`config.mk`:
```
export PLATFORM = asap7
export DESIGN_NAME = branch_resolve_unit
export DESIGN_NICKNAME = d
export VERILOG_FILES = /design/src/rtl/branch_resolve_unit.sv
export SDC_FILE = /design/constraint.sdc
export NUM_CORES = 1
export LEC_CHECK = 0
export BUFFER_PORTS_ARGS = -buffer_cell BUFx4_ASAP7_75t_R
export CAP_MARGIN = 25
export CORE_ASPECT_RATIO = 0.75
export CORE_MARGIN = 2
export CORE_UTILIZATION = 50
export CORNER = WC
export DETAILED_ROUTE_END_ITERATION = 12
export PLACE_DENSITY = 0.81
export SYNTH_ARGS = -nofsm -noshare
export SYNTH_HDL_FRONTEND = slang
export SYNTH_SLANG_ARGS = --single-unit
```
`constraint.sdc`:
```
# times in ps, capacitances in fF
create_clock -name clk -period 1815 [get_ports clk]
set_input_delay 181.5 -clock clk [delete_from_list [all_inputs] [get_ports clk]]
set_output_delay 181.5 -clock clk [all_outputs]
set_load 2 [all_outputs]
```
`src/rtl/branch_resolve_unit.sv`:
```
// Branch resolution unit: evaluates the six conditional-branch conditions under a
// start/done handshake, produces the branch target and next PC, and keeps a table
// of 2-bit saturating counters with a combinational prediction port for fetch.
module branch_resolve_unit #(
    parameter int         XLEN      = 32,
    parameter int         BHT_DEPTH = 16,
    parameter logic [1:0] CNT_INIT  = 2'b01
) (
    input  logic            clk,
    input  logic            rst,
    input  logic            start,
    input  logic [2:0]      func3,
    input  logic [XLEN-1:0] rs1,
    input  logic [XLEN-1:0] rs2,
    input  logic [XLEN-1:0] pc,
    input  logic [XLEN-1:0] imm,
    input  logic            pred_in,
    input  logic [XLEN-1:0] pred_pc,
    output logic            pred_taken,
    output logic            busy,
    output logic            done,
    output logic            taken,
    output logic            illegal,
    output logic            mispredict,
    output logic [XLEN-1:0] target,
    output logic [XLEN-1:0] next_pc
);

    localparam int IDX = $clog2(BHT_DEPTH);

    typedef enum logic [1:0] {IDLE, EVAL, WRITE} state_t;

    state_t            state_reg;
    logic [2:0]        func3_reg;
    logic [XLEN-1:0]   rs1_reg, rs2_reg, pc_reg, imm_reg;
    logic              pred_in_reg;
    logic              busy_reg, done_reg;
    logic              taken_reg, illegal_reg, mispredict_reg;
    logic [XLEN-1:0]   target_reg, next_pc_reg;

    logic              taken_next, illegal_next, mispredict_next;
    logic [XLEN-1:0]   target_next, next_pc_next;

    logic [1:0]        cnt_reg  [BHT_DEPTH];
    logic [1:0]        cnt_next [BHT_DEPTH];
    logic [IDX-1:0]    wr_idx;
    logic              cnt_we;

    // Condition evaluation and address arithmetic on the latched operands
    always_comb begin
        taken_next   = 1'b0;
        illegal_next = 1'b0;
        case (func3_reg)
            3'b000:  taken_next = (rs1_reg == rs2_reg);
            3'b001:  taken_next = (rs1_reg != rs2_reg);
            3'b100:  taken_next = ($signed(rs1_reg) <  $signed(rs2_reg));
            3'b101:  taken_next = ($signed(rs1_reg) >= $signed(rs2_reg));
            3'b110:  taken_next = (rs1_reg <  rs2_reg);
            3'b111:  taken_next = (rs1_reg >= rs2_reg);
            default: illegal_next = 1'b1;
        endcase
        target_next     = pc_reg + imm_reg;
        next_pc_next    = taken_next ? target_next : (pc_reg + XLEN'(4));
        mispredict_next = !illegal_next && (taken_next ^ pred_in_reg);
    end

    // Control FSM with operand latches and registered result outputs
    always_ff @(posedge clk) begin
        if (rst) begin
            state_reg      <= IDLE;
            busy_reg       <= 1'b0;
            done_reg       <= 1'b0;
            taken_reg      <= 1'b0;
            illegal_reg    <= 1'b0;
            mispredict_reg <= 1'b0;
            target_reg     <= '0;
            next_pc_reg    <= '0;
            func3_reg      <= '0;
            rs1_reg        <= '0;
            rs2_reg        <= '0;
            pc_reg         <= '0;
            imm_reg        <= '0;
            pred_in_reg    <= 1'b0;
        end else begin
            done_reg <= 1'b0;
            case (state_reg)
                IDLE: begin
                    if (start) begin
                        func3_reg   <= func3;
                        rs1_reg     <= rs1;
                        rs2_reg     <= rs2;
                        pc_reg      <= pc;
                        imm_reg     <= imm;
                        pred_in_reg <= pred_in;
                        busy_reg    <= 1'b1;
                        state_reg   <= EVAL;
                    end
                end
                EVAL: begin
                    taken_reg      <= taken_next;
                    illegal_reg    <= illegal_next;
                    mispredict_reg <= mispredict_next;
                    target_reg     <= target_next;
                    next_pc_reg    <= next_pc_next;
                    done_reg       <= 1'b1;
                    state_reg      <= WRITE;
                end
                WRITE: begin
                    busy_reg  <= 1'b0;
                    state_reg <= IDLE;
                end
                default: begin
                    busy_reg  <= 1'b0;
                    state_reg <= IDLE;
                end
            endcase
        end
    end

    // Counter write happens on the edge that leaves WRITE, only for legal branches
    assign wr_idx = pc_reg[IDX+1:2];
    assign cnt_we = (state_reg == WRITE) && !illegal_reg;

    // Per-entry saturating next value; only the addressed entry moves
    generate
        for (genvar gi = 0; gi < BHT_DEPTH; gi++) begin : g_cnt
            always_comb begin
                cnt_next[gi] = cnt_reg[gi];
                if (cnt_we && (wr_idx == IDX'(gi))) begin
                    if (taken_reg) begin
                        if (cnt_reg[gi] != 2'b11) cnt_next[gi] = cnt_reg[gi] + 2'b01;
                    end else begin
                        if (cnt_reg[gi] != 2'b00) cnt_next[gi] = cnt_reg[gi] - 2'b01;
                    end
                end
            end
        end
    endgenerate

    // Counter table state; every entry returns to CNT_INIT on reset
    always_ff @(posedge clk) begin
        for (int i = 0; i < BHT_DEPTH; i++) begin
            if (rst) cnt_reg[i] <= CNT_INIT;
            else     cnt_reg[i] <= cnt_next[i];
        end
    end

    // Prediction reads the current table, so a same-cycle write is not yet visible
    assign pred_taken = cnt_reg[pred_pc[IDX+1:2]][1];

    assign busy       = busy_reg;
    assign done       = done_reg;
    assign taken      = taken_reg;
    assign illegal    = illegal_reg;
    assign mispredict = mispredict_reg;
    assign target     = target_reg;
    assign next_pc    = next_pc_reg;

endmodule

```
After elaboration in Yosys (flattened, before gate mapping)
Memory sizes are Yosys's and may differ from the RTL's.
Index checks and enable logic that the tools add are counted.
{"block": "classes", "add_sub_neg": 34, "magnitude_cmp": 4, "n_eq_ne": 41, "mux": 91, "bitwise_logic": 18, "reduce_logical": 41}
{"op": "$mux 2", "count": 81}
{"op": "$ge 32x32->1", "count": 2}
{"op": "$lt 32x32->1", "count": 2}
{"op": "$ne 2x2->1 const B", "count": 17}
{"op": "$add 2x1->2 const B", "count": 16}
{"op": "$add 32x3->32 const B", "count": 1}
{"op": "$add 32x32->32", "count": 1}
{"op": "$eq 32x32->1", "count": 1}
{"op": "$eq 4x4->1 const B", "count": 8}
{"op": "$mux 32", "count": 1}
{"op": "$ne 32x32->1", "count": 1}
{"op": "$reduce_bool 2->1", "count": 16}
{"op": "$sub 2x1->2 const B", "count": 16}
{"op": "$logic_and 1x1->1", "count": 18}
{"op": "$eq 4x3->1 const B", "count": 4}
{"op": "$or 1x1->1", "count": 16}
{"op": "$eq 3x3->1 const B", "count": 4}
{"op": "$eq 4x2->1 const B", "count": 2}
{"op": "$mux 1", "count": 6}
{"op": "$pmux 1 s6", "count": 1}
{"op": "$reduce_or 6->1", "count": 1}
{"op": "$eq 4x1->1 const B", "count": 1}
{"op": "$logic_not 4->1", "count": 1}
{"op": "$pmux 2 s2", "count": 1}
{"op": "other kinds (10)", "count": 11}
{"block": "totals", "regBits": 203, "mem_bits_rw": 32, "out_inout_bits": 70, "n_memories": 1}
{"name": "cnt_reg", "words": 16, "word_bits": 2, "rd": 17, "rd_clocked_by_memory_dff": 0, "wr": 16, "line_no": "44", "rtl": "logic [1:0] cnt_reg [BHT_DEPTH];"}

Logic depth before layout (Yosys ltp)
Gate-level depths: netlist of the first run.
{"block": "logic_depth", "ltp_word": 5, "mapped_depth": 15, "ltp_nobuf": 15}

Worst setup path before layout of the first run
No wires, ideal clock.
{"block": "synth_timing", "kind": "reg2reg", "startpoint": "reg pc_reg[4]", "endpoint": "reg next_pc_reg[31], in the netlist next_pc[31]", "setup_ps": 29.8, "arrival_ps": 867.8, "slack_ps": 917.4, "path_stages_with_launch": 13, "path_buffers": 1, "cell_sequence": "DFFHQNx1 -> BUFx2 -> OR4x1 -> OR5x1 -> OR3x1 -> OR4x1 -> OR5x1 -> OR5x1 -> OR3x1 -> OR4x1 -> XNOR2x1 -> OA211x2 -> AOI211x1"}
{"block": "synth_between", "elab_chain_cells": 2, "word_cells_on_any_way": 3, "classes_between": "add/sub: 2; mux: 1"}
{"element": "start, declared", "line_no": "35", "rtl": "logic [XLEN-1:0] rs1_reg, rs2_reg, pc_reg, imm_reg;"}
{"element": "start signal, assigned", "line_no": "92", "rtl": "pc_reg <= pc;"}
{"element": "$add 32x3->32 / $add 32x32->32 (equally long branches)", "line_no": "63, 62"}
{"element": "$mux 32 *", "line_no": "63", "rtl": "next_pc_next = taken_next ? target_next : (pc_reg + XLEN'(4));"}
{"element": "end signal, assigned", "line_no": "104", "rtl": "next_pc_reg <= next_pc_next;"}
{"element": "end, declared", "line_no": "39", "rtl": "logic [XLEN-1:0] target_reg, next_pc_reg;"}
Every way passes the cells marked *; elsewhere a longest branch is shown, timed or not.
A chain may end at the register's enable or synchronous reset.

Final worst setup path of the first run
{"block": "layout_timing", "startpoint": "reg pc_reg[3]", "endpoint": "reg next_pc_reg[31], in the netlist next_pc[31]"}
Same word-level chain as after synthesis.

==> results of run 1 <==
[worst paths after layout]
check | start | endpoint | slack [ps] | depth (start not counted)
max | pc_reg[3] | next_pc[31] | 835 | 11
min | next_pc[19] | next_pc[19] | 86 | 1
max reg2reg | pc_reg[3] | next_pc[31] | 835 | 11
min reg2reg | next_pc[19] | next_pc[19] | 86 | 1
[metrics by stage]
stage	instance area (µm²)	hold slack, ps	instances	utilization
6_report	228	86.4	1852	0.544
5_1_grt	228	89.9	1852	0.544
4_1_cts	227	87.0	1851	0.543
3_5_place_dp	221	85.9	1827	0.527
3_3_place_gp	221	85.6	1827	0.527
2_1_floorplan	215	82.5	1760	-
[logic make-up after synthesis]
family / Yosys count / synth area share
AND/OR/NAND/NOR: 479 / 0.199
AO/OA/AOI/OAI: 459 / 0.250
buffers and inverters: 440 / 0.127
flip-flops: 235 / 0.318
XOR/XNOR: 110 / 0.0820
adder cells (fa/ha/maj): 37 / 0.0232
[per-layer routing]
| layer | vias to the layer above | track usage | routed length (µm) |
|---|---|---|---|
| M2 | 7908 | 0.222 | 1940 |
| M1 | 5711 | - | - |
| M5 | 0 | 0.0290 | 272 |
| M7 | - | 0 | 0 |
| M3 | 915 | 0.141 | 1840 |
| M6 | 0 | 0 | 0 |
| M4 | 163 | 0.0372 | 595 |
[synthesized netlist by cell type]
cell type / n / area share
OA21x2: 43 / 0.020
NAND3x1: 5 / 0.0037
AO21x1: 80 / 0.032
AOI21x1: 24 / 0.013
OAI21x1: 21 / 0.011
OA31x2: 5 / 0.0051
XOR2x2: 37 / 0.028
AO22x1: 14 / 0.0085
OR2x2: 41 / 0.017
AO33x2: 1 / 0.00068
MAJx2: 35 / 0.021
AO211x2: 2 / 0.0022
OA211x2: 203 / 0.11
NOR3x1: 1 / 0.00074
AOI22x1: 7 / 0.0047
AOI221x1: 1 / 0.00095
OR4x1: 11 / 0.0052
AND4x1: 12 / 0.0057
AO31x2: 1 / 0.0011
NAND2x1: 220 / 0.089
OR5x1: 4 / 0.0022
AO221x1: 12 / 0.0081
AOI211x1: 20 / 0.016
FAx1: 2 / 0.0019
OA222x2: 1 / 0.00081
AND2x2: 70 / 0.028
OR3x1: 43 / 0.017
NOR2x1: 35 / 0.014
INVx1: 159 / 0.032
OAI22x1: 7 / 0.0047
BUFx2: 281 / 0.095
AO32x1: 10 / 0.0054
XNOR2x1: 1 / 0.00081
AND3x1: 34 / 0.014
XNOR2x2: 72 / 0.054
AND5x1: 3 / 0.0016
DFFHQNx1: 235 / 0.32
OA22x2: 7 / 0.0047
[area by class of cell]
class | instances | area (µm²) | area share
multi-input cells | 1085 | 119 | 0.525
flip-flops and latches | 235 | 68.5 | 0.301
clock inverters | 3 | 0.321 | 0.00141
clock buffers | 21 | 5.98 | 0.0263
well taps | 130 | 3.79 | 0.0166
repair buffers | 219 | 22.6 | 0.0993
inverters | 159 | 7.00 | 0.0307
[worst max-delay path, delay by kind of cell (launching register included)]
kind                      cells  cell delay (ps)
and+or+nand+nor               8              692
xor gates and xnor gates      1               37
AOI/OAI and AO/OA             2               83
DFF                           1              135
[where the power goes]
part | switching [W] | leakage [nW] | internal, W | total, W
Sequential | 0.0000125 | 657 | 0.000134 | 0.000147
Clock | 0.0000431 | 135 | 0.0000555 | 0.0000987
Combinational | 0.0000395 | 2080 | 0.0000503 | 0.0000919
==> out/summary.txt, run 1 <==
status -> finished clean
Ys Warns -> 1
Routed WL -> 4650 µm
Syn Nets -> 1929
clk sink count -> 235
Die Height -> 22.0 µm
Post-DRT Antenna Nets -> 0
min Tclk post-route -> 980 ps
max-cap violation count -> 0
Antenna diodes -> 0
Worst-Margin Slew -> 293 ps
post_cts resized -> 0
HPWL Detailed -> 3610 µm
Seq/Total Area, Yosys -> 0.318
layout overhead on the synthesized area -> 5.68%
Skew-Pair Late Insertion Delay -> 121 ps
Post-Synthesis Cells -> 1760
initial core utilization -> 0.514
post-CTS setup buffers -> 0
Final GP Congestion -> 0.566
worst path cell trace -> OR4x1, OR5x1, OR3x1, OR4x1, OR5x1, OR5x1, OR3x1, OR4x1, XNOR2x1, OA211x2, AOI211x1
worst rel slew slack -> 0.0830
share of layout cells above drive strength 1 -> 0.443
Initial DRC Count -> 594
Cell Rows -> 65
fin nets -> 1884
Die Area -> 615 µm²
final setup vio count -> 0
CP arrival -> 1072 ps
worst-path fanout max -> 12
Max IR drop VDD -> 0.657 mV
core box area -> 419 µm²
CTS Buf Count -> 15
H-tree levels -> 1
worst clock skew -> 13.2 ps
largest net degree at the start of global routing -> 124
Cell Area, Synth -> 215 µm²
vias -> 14700
port bufs -> 208
Hold Vio Cnt, Final -> 0
via/cell ratio -> 7.94
pre-CTS WS -> 844 ps
Hold WC Path Type -> reg2reg
most frequent cells in the layout -> 235 x DFFHQNx1, 220 x NAND2x1, 208 x BUFx4, 203 x OA211x2, 158 x INVx1
Filler cells -> 2102
Clock Pin Slew Worst Setup and Hold Paths -> 24 ps
CTS tree -> built
GR Overflow Total -> 0
synthesis-stage register bit count -> 235
Crit Path Class -> reg2reg
final worst-path cycle share -> 0.540
CP required -> 1908 ps
Pins Over Slew Limit -> 0
total power -> 0.000337 W
IO Count -> 237
Yosys cell types -> 38
FMAX -> 1020 MHz
critical path endpoint category -> flip-flop
Worst path slowest cell -> DFFHQNx1
# DRC -> 0
vias in the first global route -> 13000
P_leak -> 2880 nW
GRT Util Overall -> 0.0870
die width -> 28.0 µm
most common cell after layout, fill and taps aside -> DFFHQNx1
Pwr per Cell Area -> 1480 nW/µm²
first-pass GRT wire length -> 7010 µm
syn_area_per_cell -> 0.122 µm²
Total Neg Setup Slack -> 0 ps
root buffer cell -> BUFx8
CTS Buffer Depth -> 3
hold_buf cts -> 0
Slowest Stage Delay on Critical Path -> 135 ps
unrepaired setup endpoints after global routing -> false
DRT Pass-1 Iters -> 4
Critical Path Source Type -> flip-flop
final worst slack -> 835 ps
wire per inst -> 2.51 µm
No activity file was read; power rests on OpenSTA's default activity.
==> run 2, diff against run 1 <==
--- a/config.mk
+++ b/config.mk
@@ -12,7 +12,7 @@
 export CORE_UTILIZATION = 50
 export CORNER = WC
 export DETAILED_ROUTE_END_ITERATION = 12
-export PLACE_DENSITY = 0.81
+export PLACE_DENSITY = 0.83
 export SYNTH_ARGS = -nofsm -noshare
 export SYNTH_HDL_FRONTEND = slang
 export SYNTH_SLANG_ARGS = --single-unit
==> constraint.sdc (replaced) <==
# times in ps, capacitances in fF
create_clock -name clk -period 785 [get_ports clk]
set_input_delay 78.5 -clock clk [delete_from_list [all_inputs] [get_ports clk]]
set_output_delay 78.5 -clock clk [all_outputs]
set_load 2 [all_outputs]
==> out/summary.txt, run 2 (synthesis results as in run 1) <==
status -> finished clean
Crit Path Class -> reg2reg
root buffer cell -> BUFx8
WHS -> 19.4 ps (-66.9 ps)
Initial DRC Count -> 539 (-9.3%)
Antenna diodes -> 0 (unchanged)
reg-to-reg startpoint -> pc_reg[4]
# DRC -> 0 (unchanged)
fin nets -> 1913 (+1.5%)
via/cell ratio -> 7.93 (about the same)
port bufs -> 208 (unchanged)
initial core utilization -> 0.514 (unchanged)
CP required -> 872 ps (-1036 ps)
die width -> 28.0 µm (unchanged)
final setup vio count -> 0 (unchanged)
reg-to-reg endpoint -> next_pc[31]
Clock Pin Slew Worst Setup and Hold Paths -> 26 ps (+3 ps)
CP arrival -> 850 ps (-222 ps)
share of layout cells above drive strength 1 -> 0.451 (+0.00861)
Die Height -> 22.0 µm (unchanged)
worst-path fanout max -> 5 (-7)
IO Count -> 237 (unchanged)
Skew-Pair Late Insertion Delay -> 119 ps (-2 ps)
first-pass GRT wire length -> 7120 µm (+1.6%)
core box area -> 419 µm² (unchanged)
most frequent cells in the layout -> 235 x DFFHQNx1, 220 x NAND2x1, 208 x BUFx4, 203 x OA211x2, 158 x INVx1
hold_buf cts -> 0 (unchanged)
CTS tree -> built
M2 Routed Length -> 1960 µm (+1.0%)
FMAX -> 1310 MHz (+28%)
most common cell after layout, fill and taps aside -> DFFHQNx1
P_leak -> 2880 nW (about the same)
Max IR drop VDD -> 1.49 mV (+130%)
GRT Util Overall -> 0.0884 (+0.00138)
Worst-Margin Slew -> 303 ps (+9.90 ps)
final worst-path cycle share -> 0.972 (+0.432)
wire length on M3 -> 1900 µm (+3.1%)
Routed WL -> 4690 µm (+0.84%)
GR Overflow Total -> 0 (unchanged)
WHS Endpoint -> imm_reg[24]
worst rel slew slack -> 0.0520 (-0.0310)
Hold Crit Depth -> 2 (+1)
CTS Buffer Depth -> 3 (unchanged)
critical hold path startpoint -> imm[24]
Util after Layout -> 0.546 (+0.00195)
Routed M4 length -> 554 µm (-6.9%)
Hold WC Path Type -> in2reg
unrepaired setup endpoints after global routing -> false
DRT Pass-1 Iters -> 4 (unchanged)
Hold Vio Cnt, Final -> 0 (unchanged)
Die Area -> 615 µm² (unchanged)
HPWL Detailed -> 3690 µm (+2.2%)
flop2flop setup slack -> 22 ps (-813 ps)
clk sink count -> 235 (unchanged)
worst clock skew -> 11.1 ps (-2.16 ps)
vias -> 14900 (+1.4%)
post_cts resized -> 0 (unchanged)
layout overhead on the synthesized area -> 6.06%
Critical Path Source Type -> flip-flop
critical path endpoint category -> flip-flop
Pwr per Cell Area -> 3290 nW/µm² (+120%)
Worst Reg2Reg Path Length in Cells -> 11 (unchanged)
max-cap violation count -> 0 (unchanged)
Final GP Congestion -> 0.573 (+1.3%)
min Tclk post-route -> 763 ps (-217 ps)
wire per inst -> 2.49 µm (-0.61%)
vias in the first global route -> 13200 (+1.3%)
largest net degree at the start of global routing -> 94 (-24%)
Post-DRT Antenna Nets -> 0 (unchanged)
Pins Over Slew Limit -> 0 (unchanged)
CTS Buf Count -> 15 (unchanged)
H-tree levels -> 1 (unchanged)
Cell Rows -> 65 (unchanged)
[run 2: metal layers]
layer  track usage  part of all wire  up-vias
M1               -                 -     5767
M2           0.226              0.42     8008
M3           0.147              0.40      931
M4          0.0307              0.12      195
M5          0.0301             0.059        0
M6               0                 0        0
M7               0                 0        -
[run 2: power breakdown]
part | leakage [nW] | switching (W) | internal, W | total (W)
combinational | 2110 | 0.0000958 | 0.000118 | 0.000215
clock | 108 | 0.0000992 | 0.000101 | 0.000200
sequential | 657 | 0.0000257 | 0.000309 | 0.000335
total | 2880 | 0.000221 | 0.000527 | 0.000751
[run 2: per-stage QoR]
stage / setup slack, ps / TNS, ps / area, µm² / cells / total power [W]
after floorplan: -66.9 / -132 / 215 / 1760 / 0.000528
after global placement: 20.8 / 0 / 223 / 1855 / 0.000555
after detailed placement: 16.6 / 0 / 223 / 1855 / 0.000557
after CTS: 10.4 / 0 / 228 / 1877 / 0.000751
after global routing: 2.02 / 0 / 229 / 1879 / 0.000771
final: 21.9 / 0 / 229 / 1879 / 0.000751
[run 2: worst max path at each step]
| stage | start | end | slack [ps] | depth (start not counted) |
|---|---|---|---|---|
| 2_1_floorplan | pc_reg[4] | next_pc[31] | -67 | 12 |
| 3_3_place_gp | pc_reg[4] | next_pc[31] | 21 | 11 |
| 3_5_place_dp | pc_reg[4] | next_pc[31] | 17 | 11 |
| 5_1_grt | pc_reg[4] | next_pc[31] | 2 | 11 |
| 6_report | pc_reg[4] | next_pc[31] | 22 | 11 |
| 4_1_cts | pc_reg[4] | next_pc[31] | 10 | 11 |
[run 2: final cells by class]
type / instances / area (µm²)
fill: 2023 / 190
multi-input combinational: 1085 / 119
sequential: 235 / 68.5
timing repair buffer: 248 / 24.4
inverter: 159 / 7.00
clock buffer: 19 / 4.80
tap: 130 / 3.79
clock inverter: 3 / 0.525
[run 2: repair_timing]
action                                  in CTS  in global routing
endpoints found under the hold margin        0                  0
endpoints found under the setup margin       0                  1
setup buffers                                0                  2
[run 2: critical path, cell delays in order (launching register included)]
cell      delay [ps]
DFFHQNx1          80
OR4x1             67
OR5x1             79
OR3x1             57
OR4x1             60
OR5x1             68
OR5x1             72
OR3x1             64
OR4x1             69
XNOR2x1           36
OA211x2           57
AOI211x1          23
==> run 3, diff against run 2 <==
--- a/config.mk
+++ b/config.mk
@@ -12,7 +12,9 @@
 export CORE_UTILIZATION = 50
 export CORNER = WC
 export DETAILED_ROUTE_END_ITERATION = 12
+export GPL_TIMING_DRIVEN = 0
 export PLACE_DENSITY = 0.83
+export RECOVER_POWER = 25
 export SYNTH_ARGS = -nofsm -noshare
 export SYNTH_HDL_FRONTEND = slang
 export SYNTH_SLANG_ARGS = --single-unit
==> out/summary.txt, run 3 (synthesis results as in run 1) <==
status -> finished clean
P_leak -> 3260 nW (+13%)
Die Area -> 615 µm² (unchanged)
Die Height -> 22.0 µm (unchanged)
min Tclk post-route -> 774 ps (+11.3 ps)
Pins Over Slew Limit -> 0 (unchanged)
Hold Crit Depth -> 3 (+1)
final worst-path cycle share -> 0.987 (+0.0144)
max-cap violation count -> 0 (unchanged)
reg-to-reg endpoint -> next_pc[31]
port bufs -> 207 (-0.48%)
# DRC -> 0 (unchanged)
DRT Pass-1 Iters -> 6 (+2)
core box area -> 419 µm² (unchanged)
HPWL Detailed -> 4270 µm (+16%)
Skew-Pair Late Insertion Delay -> 120 ps (about the same)
wire per inst -> 2.45 µm (-1.8%)
Crit Path Class -> reg2reg
Clock Pin Slew Worst Setup and Hold Paths -> 25 ps (-2 ps)
reg-to-reg startpoint -> pc_reg[3]
H-tree levels -> 1 (unchanged)
critical path endpoint category -> flip-flop
clock power share -> 0.283 (+0.017)
sw power -> 0.000234 W (+5.9%)
Cell Rows -> 65 (unchanged)
most common cell after layout, fill and taps aside -> BUFx2
Max IR drop VDD -> 1.46 mV (-1.9%)
first-pass GRT wire length -> 7870 µm (+11%)
vias in the first global route -> 14600 (+10%)
CP required -> 876 ps (+4 ps)
Initial DRC Count -> 369 (-32%)
flop2flop setup slack -> 11 ps (-11 ps)
GR Overflow Total -> 0 (unchanged)
Hold WC Path Type -> in2reg
Critical Path Source Type -> flip-flop
WHS Endpoint -> imm_reg[27]
Util after Layout -> 0.596 (+0.0502)
layout overhead on the synthesized area -> 15.8%
Antenna diodes -> 0 (unchanged)
clk sink count -> 235 (unchanged)
CTS tree -> built
most frequent cells in the layout -> 312 x BUFx2, 235 x DFFHQNx1, 220 x NAND2x1, 207 x BUFx4, 203 x OA211x2
Worst-Margin Slew -> 130 ps (-174 ps)
worst rel slew slack -> 0.595 (+0.543)
hold_buf cts -> 0 (unchanged)
Pwr per Cell Area -> 3230 nW/µm² (-1.8%)
final setup vio count -> 0 (unchanged)
Total Neg Setup Slack -> 0 ps (unchanged)
CTS Buffer Depth -> 3 (unchanged)
worst-path fanout max -> 3 (-2)
Sw Share -> 0.290 (-0.00390)
critical hold path startpoint -> imm[27]
initial core utilization -> 0.514 (unchanged)
Placed Area -> 240 µm² (+7.8%)
Hold Vio Cnt, Final -> 0 (unchanged)
final instance area -> 250 µm² (+9.2%)
largest net degree at the start of global routing -> 25 (-73%)
vias -> 16500 (+11%)
Post-DRT Antenna Nets -> 0 (unchanged)
root buffer cell -> BUFx8
worst clock skew -> 13.5 ps (+2.40 ps)
CP arrival -> 865 ps (+15 ps)
die width -> 28.0 µm (unchanged)
sequential share of power -> 0.410 (-0.036)
CTS Buf Count -> 15 (unchanged)
Routed WL -> 5270 µm (+13%)
Logic pwr share -> 0.308 (+0.021)
share of layout cells above drive strength 1 -> 0.525 (+0.0741)
fin nets -> 2184 (+14%)
GRT Util Overall -> 0.0987 (+0.0103)
Final GP Congestion -> 0.613 (+6.9%)
FMAX -> 1290 MHz (-1.5%)
via/cell ratio -> 7.68 (-3.2%)
internal power -> 0.000569 W (+7.8%)
IO Count -> 237 (unchanged)
Worst Reg2Reg Path Length in Cells -> 11 (unchanged)
[run 3: power groups by stage]
stage,Combinational (W),Sequential [W],Clock (W)
finish,0.000248,0.000330,0.000228
global route,0.000258,0.000331,0.000236
CTS,0.000244,0.000330,0.000228
detailed placement,0.000243,0.000339,0
global placement,0.000240,0.000338,0
floorplan,0.000193,0.000335,0
[run 3: worst max-delay path by stage]
stage	start	endpoint	slack [ps]
after detailed placement	pc_reg[4]	next_pc[31]	-118
after global placement	pc_reg[4]	next_pc[31]	-112
after global routing	rs2_reg[29]	next_pc[25]	-5
final	pc_reg[3]	next_pc[31]	11
after CTS	pc_reg[2]	next_pc[31]	-3
after floorplan	pc_reg[4]	next_pc[31]	-67
[run 3: layout make-up]
| cell class | count | area [µm²] |
|---|---|---|
| Multi-Input combinational cell | 1085 | 119 |
| Buffer | 279 | 20.4 |
| Timing Repair Buffer | 240 | 23.5 |
| Tap cell | 130 | 3.79 |
| Clock buffer | 21 | 5.80 |
| Clock inverter | 3 | 1.05 |
| Fill cell | 2022 | 169 |
| Sequential cell | 235 | 68.5 |
| Inverter | 159 | 6.95 |
[run 3: routing by layer]
metal | part of all wire | track usage | routed length, µm | up-vias
M1 | - | - | - | 6311
M2 | 0.39 | 0.242 | 2040 | 8866
M3 | 0.43 | 0.180 | 2260 | 1167
M4 | 0.14 | 0.0331 | 716 | 182
M5 | 0.048 | 0.0264 | 252 | 0
M6 | 0 | 0 | 0 | 0
M7 | 0 | 0 | 0 | -
[run 3: critical path, cell delays in order (launching register included)]
cell,delay [ps]
DFFHQNx1,93
OR4x1,70
OR5x1,69
OR3x1,50
OR4x2,73
OR5x1,69
OR5x1,80
OR3x1,59
OR4x1,69
XNOR2x1,36
OA211x2,58
AOI211x1,22
[run 3: through the flow]
| stage | total power (W) | setup WS [ps] | instances | hold WS (ps) |
|---|---|---|---|---|
| 3_3_place_gp | 0.000578 | -112 | 2097 | 86.1 |
| 4_1_cts | 0.000803 | -2.98 | 2131 | 42.0 |
| 3_5_place_dp | 0.000582 | -118 | 2097 | 86.3 |
| 6_report | 0.000805 | 10.5 | 2152 | 46.5 |
| 2_1_floorplan | 0.000528 | -66.9 | 1760 | 82.5 |
| 5_1_grt | 0.000825 | -5.18 | 2152 | 42.1 |
[run 3: timing repair]
item                       4_1_cts  5_1_grt
setup buffers                   10       23
pin swaps                        8        7
setup endpoints to repair        5       10
cloned                           0        0
gates resized for setup          3        1
